==> config.mk <==
export PLATFORM = ihp-sg13g2
export DESIGN_NAME = operand_fetch_stage
export DESIGN_NICKNAME = d
export VERILOG_FILES = /design/src/rtl/alu_pkg.sv /design/src/rtl/reg_file.sv /design/src/rtl/operand_fetch_stage.sv
export SDC_FILE = /design/constraint.sdc
export NUM_CORES = 2
export LEC_CHECK = 0
export BUFFER_PORTS_ARGS = -buffer_cell sg13g2_buf_4
export CAP_MARGIN = 20
export CELL_PAD_IN_SITES_DETAIL_PLACEMENT = 0
export CELL_PAD_IN_SITES_GLOBAL_PLACEMENT = 1
export CORE_ASPECT_RATIO = 1.25
export CORE_MARGIN = 24
export CORE_UTILIZATION = 55
export DETAILED_ROUTE_END_ITERATION = 16
export GPL_TIMING_DRIVEN = 0
export PLACE_DENSITY_LB_ADDON = 0.15
export SYNTH_ARGS = -nofsm -noshare
export SYNTH_HDL_FRONTEND = slang
export SYNTH_HIERARCHICAL = 1
export SYNTH_SLANG_ARGS = --single-unit
==> constraint.sdc <==
create_clock -name clk -period 1.3 [get_ports clk]
set_input_delay 0.065 -clock clk [delete_from_list [all_inputs] [get_ports clk]]
set_output_delay 0.065 -clock clk [all_outputs]
set_load 0.05 [all_outputs]
==> src/rtl/alu_pkg.sv <==
`default_nettype none
// ============================================================================
// Module      : alu_pkg
// Description : Shared ALU opcode encodings, default datapath widths and the
//               16-bit immediate extension helper.
// Revision    : 1.0 - initial release
// ============================================================================

package alu_pkg;

    localparam int c_DATA_WIDTH = 32;
    localparam int c_ADDR_WIDTH = 5;
    localparam int c_REG_COUNT  = 32;
    localparam int c_IMM_WIDTH  = 16;

    typedef enum logic [2:0] {
        ALU_ADD = 3'b000,
        ALU_SUB = 3'b001,
        ALU_AND = 3'b010,
        ALU_OR  = 3'b011,
        ALU_XOR = 3'b100
    } alu_op_e;

    // Zero-extend, or replicate imm[15] when sign_ext is set.
    function automatic logic [c_DATA_WIDTH-1:0] extend_imm(
        input logic [c_IMM_WIDTH-1:0] imm,
        input logic                   sign_ext
    );
        logic fill;
        fill = sign_ext & imm[c_IMM_WIDTH-1];
        return {{(c_DATA_WIDTH-c_IMM_WIDTH){fill}}, imm};
    endfunction

endpackage

`default_nettype wire

==> src/rtl/reg_file.sv <==
`default_nettype none
// ============================================================================
// Module      : reg_file
// Description : Architectural register file, two combinational read ports,
//               one write port, hard-wired zero register. Optional same-cycle
//               write-through selected by macro OPFETCH_WB_BYPASS_EN.
// Revision    : 1.0 - initial release
// ============================================================================

module reg_file
    import alu_pkg::*;
#(
    parameter int DATA_WIDTH = c_DATA_WIDTH,
    parameter int REG_COUNT  = c_REG_COUNT,
    parameter int ADDR_WIDTH = c_ADDR_WIDTH
) (
    input  logic                  clk,
    input  logic                  rst_n,
    input  logic [ADDR_WIDTH-1:0] rsAddr,
    input  logic [ADDR_WIDTH-1:0] rtAddr,
    output logic [DATA_WIDTH-1:0] rsData,
    output logic [DATA_WIDTH-1:0] rtData,
    input  logic                  wbEnable,
    input  logic [ADDR_WIDTH-1:0] wbAddr,
    input  logic [DATA_WIDTH-1:0] wbData
);

    localparam logic [ADDR_WIDTH:0] c_REG_LIMIT = (ADDR_WIDTH+1)'(REG_COUNT);

    logic [DATA_WIDTH-1:0] r_regs [REG_COUNT];

    logic                  w_wr_en;
    logic                  w_rs_valid;
    logic                  w_rt_valid;
    logic [DATA_WIDTH-1:0] w_rs_raw;
    logic [DATA_WIDTH-1:0] w_rt_raw;

    // Address 0 and addresses beyond REG_COUNT never hold data.
    assign w_wr_en    = wbEnable && (wbAddr != '0) && ({1'b0, wbAddr} < c_REG_LIMIT);
    assign w_rs_valid = (rsAddr != '0) && ({1'b0, rsAddr} < c_REG_LIMIT);
    assign w_rt_valid = (rtAddr != '0) && ({1'b0, rtAddr} < c_REG_LIMIT);

    assign w_rs_raw = w_rs_valid ? r_regs[rsAddr] : '0;
    assign w_rt_raw = w_rt_valid ? r_regs[rtAddr] : '0;

    always_ff @(posedge clk or negedge rst_n) begin
        if (!rst_n) begin
            for (int i = 0; i < REG_COUNT; i++) begin
                r_regs[i] <= '0;
            end
        end else if (w_wr_en) begin
            r_regs[wbAddr] <= wbData;
        end
    end

`ifdef OPFETCH_WB_BYPASS_EN
    assign rsData = (w_wr_en && (rsAddr == wbAddr)) ? wbData : w_rs_raw;
    assign rtData = (w_wr_en && (rtAddr == wbAddr)) ? wbData : w_rt_raw;
`else
    assign rsData = w_rs_raw;
    assign rtData = w_rt_raw;
`endif

endmodule

`default_nettype wire

==> src/rtl/operand_fetch_stage.sv <==
`default_nettype none
// ============================================================================
// Module      : operand_fetch_stage
// Description : Reads rs/rt, selects operand B (register or extended
//               immediate) and holds operands in a one-entry valid/ready
//               register feeding the ALU. Macro: OPFETCH_WB_BYPASS_EN.
// Revision    : 1.0 - initial release
// ============================================================================

module operand_fetch_stage
    import alu_pkg::*;
#(
    parameter int DATA_WIDTH = c_DATA_WIDTH,
    parameter int REG_COUNT  = c_REG_COUNT,
    parameter int ADDR_WIDTH = c_ADDR_WIDTH
) (
    input  logic                   clk,
    input  logic                   rst_n,
    input  logic                   inValid,
    output logic                   inReady,
    input  logic [ADDR_WIDTH-1:0]  rsAddr,
    input  logic [ADDR_WIDTH-1:0]  rtAddr,
    input  logic [c_IMM_WIDTH-1:0] immediate,
    input  logic                   aluSrcImm,
    input  logic                   signExtend,
    input  logic [2:0]             aluOpIn,
    input  logic                   wbEnable,
    input  logic [ADDR_WIDTH-1:0]  wbAddr,
    input  logic [DATA_WIDTH-1:0]  wbData,
    output logic                   outValid,
    input  logic                   outReady,
    output logic [DATA_WIDTH-1:0]  operandA,
    output logic [DATA_WIDTH-1:0]  operandB,
    output logic [2:0]             aluOp
);

    logic [DATA_WIDTH-1:0] w_rs_data;
    logic [DATA_WIDTH-1:0] w_rt_data;
    logic [DATA_WIDTH-1:0] w_imm_ext;
    logic [DATA_WIDTH-1:0] w_operand_b;
    logic                  w_capture;

    logic                  r_out_valid;
    logic [DATA_WIDTH-1:0] r_operand_a;
    logic [DATA_WIDTH-1:0] r_operand_b;
    logic [2:0]            r_alu_op;

    reg_file #(
        .DATA_WIDTH (DATA_WIDTH),
        .REG_COUNT  (REG_COUNT),
        .ADDR_WIDTH (ADDR_WIDTH)
    ) u_reg_file (
        .clk      (clk),
        .rst_n    (rst_n),
        .rsAddr   (rsAddr),
        .rtAddr   (rtAddr),
        .rsData   (w_rs_data),
        .rtData   (w_rt_data),
        .wbEnable (wbEnable),
        .wbAddr   (wbAddr),
        .wbData   (wbData)
    );

    // The package helper is fixed at the default width; other widths inline it.
    generate
        if (DATA_WIDTH == c_DATA_WIDTH) begin : g_ext_pkg
            assign w_imm_ext = extend_imm(immediate, signExtend);
        end else begin : g_ext_generic
            assign w_imm_ext = {{(DATA_WIDTH-c_IMM_WIDTH){signExtend & immediate[c_IMM_WIDTH-1]}},
                                immediate};
        end
    endgenerate

    assign w_operand_b = aluSrcImm ? w_imm_ext : w_rt_data;

    assign inReady   = !r_out_valid || outReady;
    assign w_capture = inValid && inReady;

    // Capture wins over drain, so back-to-back transfers keep outValid high.
    always_ff @(posedge clk or negedge rst_n) begin
        if (!rst_n) begin
            r_out_valid <= 1'b0;
            r_operand_a <= '0;
            r_operand_b <= '0;
            r_alu_op    <= ALU_ADD;
        end else if (w_capture) begin
            r_out_valid <= 1'b1;
            r_operand_a <= w_rs_data;
            r_operand_b <= w_operand_b;
            r_alu_op    <= aluOpIn;
        end else if (outReady) begin
            r_out_valid <= 1'b0;
        end
    end

    assign outValid = r_out_valid;
    assign operandA = r_operand_a;
    assign operandB = r_operand_b;
    assign aluOp    = r_alu_op;

endmodule

`default_nettype wire

# Yosys cells after proc, flatten, opt, wreduce, memory -nomap -nowiden
# Index checks and enable logic that the tools add are counted.
op_classes:
  add_sub_neg: 0
  multipliers: 0
  div_mod_pow: 0
  n_lt_le_gt_ge: 4
  eq_ne: 0
  shift: 0
  muxes: 14
  n_bitwise: 4
  reduce_logical: 9
op_table:
  columns: ["cell", "n"]
  rows:
  - ["$bwmux 1024", 1]
  - ["$bmux 32 s5", 2]
  - ["$mux 32", 8]
  - ["$demux 32 s5", 1]
  - ["$ge 6x6->1 const B", 3]
  - ["$not 5->6", 3]
  - ["$reduce_bool 5->1", 3]
  - ["$lt 6x1->1 const B", 1]
  - ["$logic_and 1x1->1", 3]
  - ["$mux 1", 2]
  - ["$reduce_bool 2->1", 1]
  - ["$and 1x1->1", 1]
  - ["$logic_not 1->1", 1]
  - ["$logic_or 1x1->1", 1]
word_totals:
  ff_bits: 1092
  latchBits: 0
  mem_bits_rw: 0
  rom_bits: 0
  inputBits: 73
  out_inout_bits: 69
  elab_cells: 67
  memories: 0

# Longest topological paths before layout
depth:
  ltp_word: 6
  ltp_mapped: 11
  mapped_depth_nobuf: 7

# Modules after synthesis
# Netlist, hierarchy kept.
modules_own_cells:
  columns: ["module", "n_inst", "cells_each", "area_per_inst_um2", "seq_area_each_um2"]
  rows:
  - ["reg_file", 1, 3800, 103650.1, 48596.9]
  - ["operand_fetch_stage", 1, 201, 5172.2, 3331.2]

# Worst setup path after synthesis
# OpenSTA, ideal clock, no wires.
synth_timing:
  kind: "input to register"
  startpoint: "input rtAddr[2]"
  endpoint: "register r_operand_b[4], in the netlist operandB[4]"
  setup_ns: 0.123
  arrival_time_ns: 1.031
  required_time_ns: 1.177
  slack_ns: 0.145
  path_stages: 8
  n_path_buf: 3
  cell_sequence: "buf_16 -> buf_16 -> buf_8 -> mux4_1 -> mux4_1 -> mux2_1 -> mux2_1 -> mux2_1"
synth_between:
  elab_chain_cells: 6
  elab_cells_between_ends: 7
  cone_classes: "mux: 5; bitwise: 1; reduce/logical: 1"
synth_lines:
  columns: ["item", "line", "rtl"]
  rows:
  - ["start, declared", "operand_fetch_stage.sv:22", "input logic [ADDR_WIDTH-1:0] rtAddr,"]
  - ["$not 5->6 (implied by the code)", "reg_file.sv:44", "assign w_rt_raw = w_rt_valid ? r_regs[rtAddr] : '0;"]
  - ["$bmux 32 s5", "reg_file.sv:44", null]
  - ["$mux 32 (implied by the code) (2 in series)", "reg_file.sv:44", null]
  - ["$mux 32 (*)", "reg_file.sv:44", null]
  - ["net w_rt_data[4]", "operand_fetch_stage.sv:38", "logic [DATA_WIDTH-1:0] w_rt_data;"]
  - ["$mux 32 (*)", "operand_fetch_stage.sv:74", "assign w_operand_b = aluSrcImm ? w_imm_ext : w_rt_data;"]
  - ["end signal, assigned", "operand_fetch_stage.sv:89", "r_operand_b <= w_operand_b;"]
  - ["end, declared", "operand_fetch_stage.sv:45", "logic [DATA_WIDTH-1:0] r_operand_b;"]
# The timed path passes the listed nets; every way through them passes the cells marked *. The select of a mux whose other input is x is not followed.
# A chain may end at the register's enable or synchronous reset.

# Worst setup path after layout
layout_timing:
  startpoint: "input rsAddr[1]"
  endpoint: "register r_operand_a[30], in the netlist operandA[30]"
layout_between:
  elab_chain_cells: 5
  elab_cells_between_ends: 6
  cone_classes: "mux: 4; bitwise: 1; reduce/logical: 1"
layout_lines:
  columns: ["item", "line", "rtl"]
  rows:
  - ["start, declared", "operand_fetch_stage.sv:21", "input logic [ADDR_WIDTH-1:0] rsAddr,"]
  - ["$not 5->6 (implied by the code)", "reg_file.sv:43", "assign w_rs_raw = w_rs_valid ? r_regs[rsAddr] : '0;"]
  - ["$bmux 32 s5", "reg_file.sv:43", null]
  - ["$mux 32 (implied by the code) (2 in series)", "reg_file.sv:43", null]
  - ["$mux 32 (*)", "reg_file.sv:43", null]
  - ["net w_rs_data[30]", "operand_fetch_stage.sv:37", "logic [DATA_WIDTH-1:0] w_rs_data;"]
  - ["end signal, assigned", "operand_fetch_stage.sv:88", "r_operand_a <= w_rs_data;"]
  - ["end, declared", "operand_fetch_stage.sv:44", "logic [DATA_WIDTH-1:0] r_operand_a;"]
# Marked as above.

==> results.txt <==
Combinational power share -> 0.153
Die W -> 445.9 um
Global route total overflow -> 0
Max Cap Viol -> 0
Place WS -> -1.986 ns
Post-DP Area -> 114400 um2
Final ANT Viol Nets -> 0
Worst Setup End Kind -> register
Clock buffer depth -> 4
Synth area leader -> dfrbpq_1
WL final -> 337400 um
Slew of the pin with the lowest slew margin -> 0.6906 ns
Routed via count -> 42.00k
Layout Skew -> 0.01187 ns
Reg2Reg Setup Slack -> -0.18 ns
Crit-path cells -> buf_4 -> inv_1 -> buf_4 -> buf_2 -> buf_4 -> buf_2 -> nor2_1 -> nor3_2 -> nor3_2 -> a221oi_1 -> mux2_1
Leak Pwr -> 5579 nW
RD Place Congestion -> 0.5025
Critical Path AT -> 1.87 ns
CTS H-tree lvls -> 5
Distinct cell type count after synthesis -> 29
Setup-failing EPs final -> 29
Yosys warnings -> 4
RSZ-0062 raised after global routing -> yes
Switching Share -> 0.2041
Drt initial violations -> 4092
Setup ws final -> -0.2688 ns
VDD IR max -> 21150 uV
Synthesized Nets -> 4074
Initial core utilization -> 0.5572
Routed WL per cell -> 68.18 um
CTS Root Cell -> buf_16
Syn Area/Cell -> 27.20 um2
Max_slew headroom -> 0.7246
Area Overhead vs Synth -> 15.95%
Core box area -> 195300 um2
Psw -> 21.06 mW
Buffers on Ports -> 97
Largest net degree at the start of global routing -> 17
Critical-path top delay cell -> a221oi_1
Total chip power -> 103.2 mW
Critical path buffer and inverter count -> 6
CP delay by family, top -> buffers and inverters
Startpoint Class -> input port
Max Freq -> 637.4 MHz
Nets -> 5018
Seq pwr share -> 0.540
Pwr Density -> 817.7 nW/um2
Initial antenna violation count -> 3
Multi-input combinational cell area -> 46470 um2
Area share of the largest cell type after synthesis -> 0.4772
# DRC -> 0
Skew-Pair Late Insertion Delay -> 0.43 ns
Flip-flop and latch area -> 52030 um2
Number of global-route vias before repair -> 41.52k
Worst path most repeated cell -> buf_4
Critical path fanouts, max -> 8
DR vias/cell -> 8.486
Hold Fails Final Rpt -> 0
Post-detail-place hpwl -> 272100 um
WP data required -> 1.60 ns
Hold_ws -> 0.09180 ns
Violated checks -> fanout limit, setup timing
Fin crit period -> 1.569 ns
CTS tree -> built
Internal power -> 82.12 mW
Layout cell share with drive strength beyond 1 -> 0.1984
Status -> finished, violations left
Drt first pass iters -> 5
Post-Syn Area -> 108800 um2
Number of antenna diodes -> 0
Die area -> 243100 um2
#FFs+latches synth -> 1060
Final Max Tran Viols -> 0
First-pass GRT wire length -> 442400 um
Clock share of power -> 0.307
Die H -> 545.3 um
Row cnt -> 130
Clk sinks -> 1060
CP peak stage delay -> 0.46 ns
Final cycle utilization of the critical path -> 1.207
Synth area leaders -> dfrbpq_1, mux2_1, mux4_1
Gr usage total -> 0.1756
Final core occ -> 0.6461
HP Class -> input port to register
Tap cell count -> 0
Synthesized instance count -> 4001
Crit path kind -> input port to register
Max-fanout violation count -> 1
Fill cells -> 8350
CTS buffer count -> 182
Final instance area -> 126200 um2
Register area share after synthesis -> 0.4772
Clk slew on worst S/H paths -> 0.02 ns
Ports -> 142
==> metrics by stage <==
stage          cells  setup TNS [ns]
4_1_cts         4920         -0.3583
6_report        4949          -1.728
3_5_place_dp    4670         -555.12
2_1_floorplan   4001               0
5_1_grt         4949         -0.8751
3_3_place_gp    4098        -5828.63
==> kinds of logic after synthesis <==
group / share of synthesized area
AND/OR/NAND/NOR: 0.03730
flip-flops: 0.4772
AO/OA/AOI/OAI: 0.02921
multiplexers: 0.3558
buffers and inverters: 0.1005
==> layer usage <==
layer   vias up  wire, um  global-route usage
Metal1    18303         -                   -
Metal2    21357    154300              0.3994
Metal3     2247    151800              0.2842
Metal4       91     29540             0.02910
Metal5        -      1760            0.002337
==> worst min-delay path: cells and delay by family <==
kind     cells  cell delay (ns)
mux          2             0.29
buf+inv      1             0.09
==> sequential cells by signal, summed over array words and instances, names as in the netlist <==
signal and count:
operandB 32, u_reg_file/r_regs 992, aluOp 3, outValid 1, operandA 32
==> synthesized netlist by cell type <==
cell type	count
and3_1	1
mux4_1	411
a221oi_1	72
nor3_1	136
nand2b_1	23
nand3_1	12
and2_1	29
dfrbpq_1	1060
inv_1	20
buf_1	137
nor2b_1	58
a21oi_1	51
a21oi_2	8
nand2_2	3
nor2_1	138
o21ai_1	59
buf_4	60
buf_16	120
a22oi_1	94
nor2_2	5
buf_8	133
nand2b_2	10
or2_1	4
buf_2	42
mux2_1	1271
nor2b_2	9
nand4_1	1
nand2_1	27
nor3_2	7
==> power groups by stage <==
stage                     Sequential, mW  Combinational, mW  Clock, mW
after detailed placement            55.8               14.9          0
after floorplan                     55.3               9.65          0
after global placement              56.9               14.0          0
after CTS                           55.5               15.4       31.4
final                               55.7               15.8       31.7
after global routing                56.1               16.5       32.6
==> layout make-up <==
| class | count | share of cell area |
|---|---|---|
| Sequential cell | 1060 | 0.4123 |
| Multi-Input combinational cell | 2429 | 0.3683 |
| Buffer | 492 | 0.08734 |
| Clock buffer | 187 | 0.06722 |
| Timing Repair Buffer | 760 | 0.06391 |
| Inverter | 20 | 0.0008627 |
| Clock inverter | 1 | 0.00008627 |
==> repair_timing <==
| action | in CTS | in global routing |
|---|---|---|
| pin swaps | 22 | 41 |
| endpoints found under the hold margin | 134 | 0 |
| hold buffers | 52 | 0 |
| setup buffers | 11 | 29 |
| setup endpoints to repair | 224 | 66 |
| resized for setup | 315 | 134 |
==> path summary, 6_finish.rpt <==
path	start	to	cells after the start
min in group asynchronous	rst_n	u_reg_file/r_regs[53]	3
max	rsAddr[1]	operandA[30]	11
max reg2reg	u_reg_file/r_regs[190]	operandA[30]	4
min reg2reg	operandB[22]	operandB[22]	2
max in group asynchronous	rst_n	u_reg_file/r_regs[255]	6
min	immediate[15]	operandB[15]	3
==> layout by cell type, fill, tap and decap left out <==
cell,instances
nor3_1,85
a22oi_1,94
nand2_1,22
mux4_1,411
nand2b_1,23
dfrbpq_2,56
buf_4,196
a221oi_1,72
a21oi_2,23
and2_1,24
mux2_2,3
nand2b_2,10
buf_1,589
inv_1,20
nand3_1,12
nor2b_2,12
dfrbpq_1,1004
buf_8,174
dlygate4sd3_1,52
nor2b_1,55
nand2_2,8
nor2_1,135
mux2_1,1268
a21oi_1,36
buf_2,108
and3_1,1
nor2_2,8
nand4_1,1
and2_2,5
buf_16,320
o21ai_1,59
nor3_2,58
inv_4,1
or2_1,4
No activity file was read; power rests on OpenSTA's default activity.
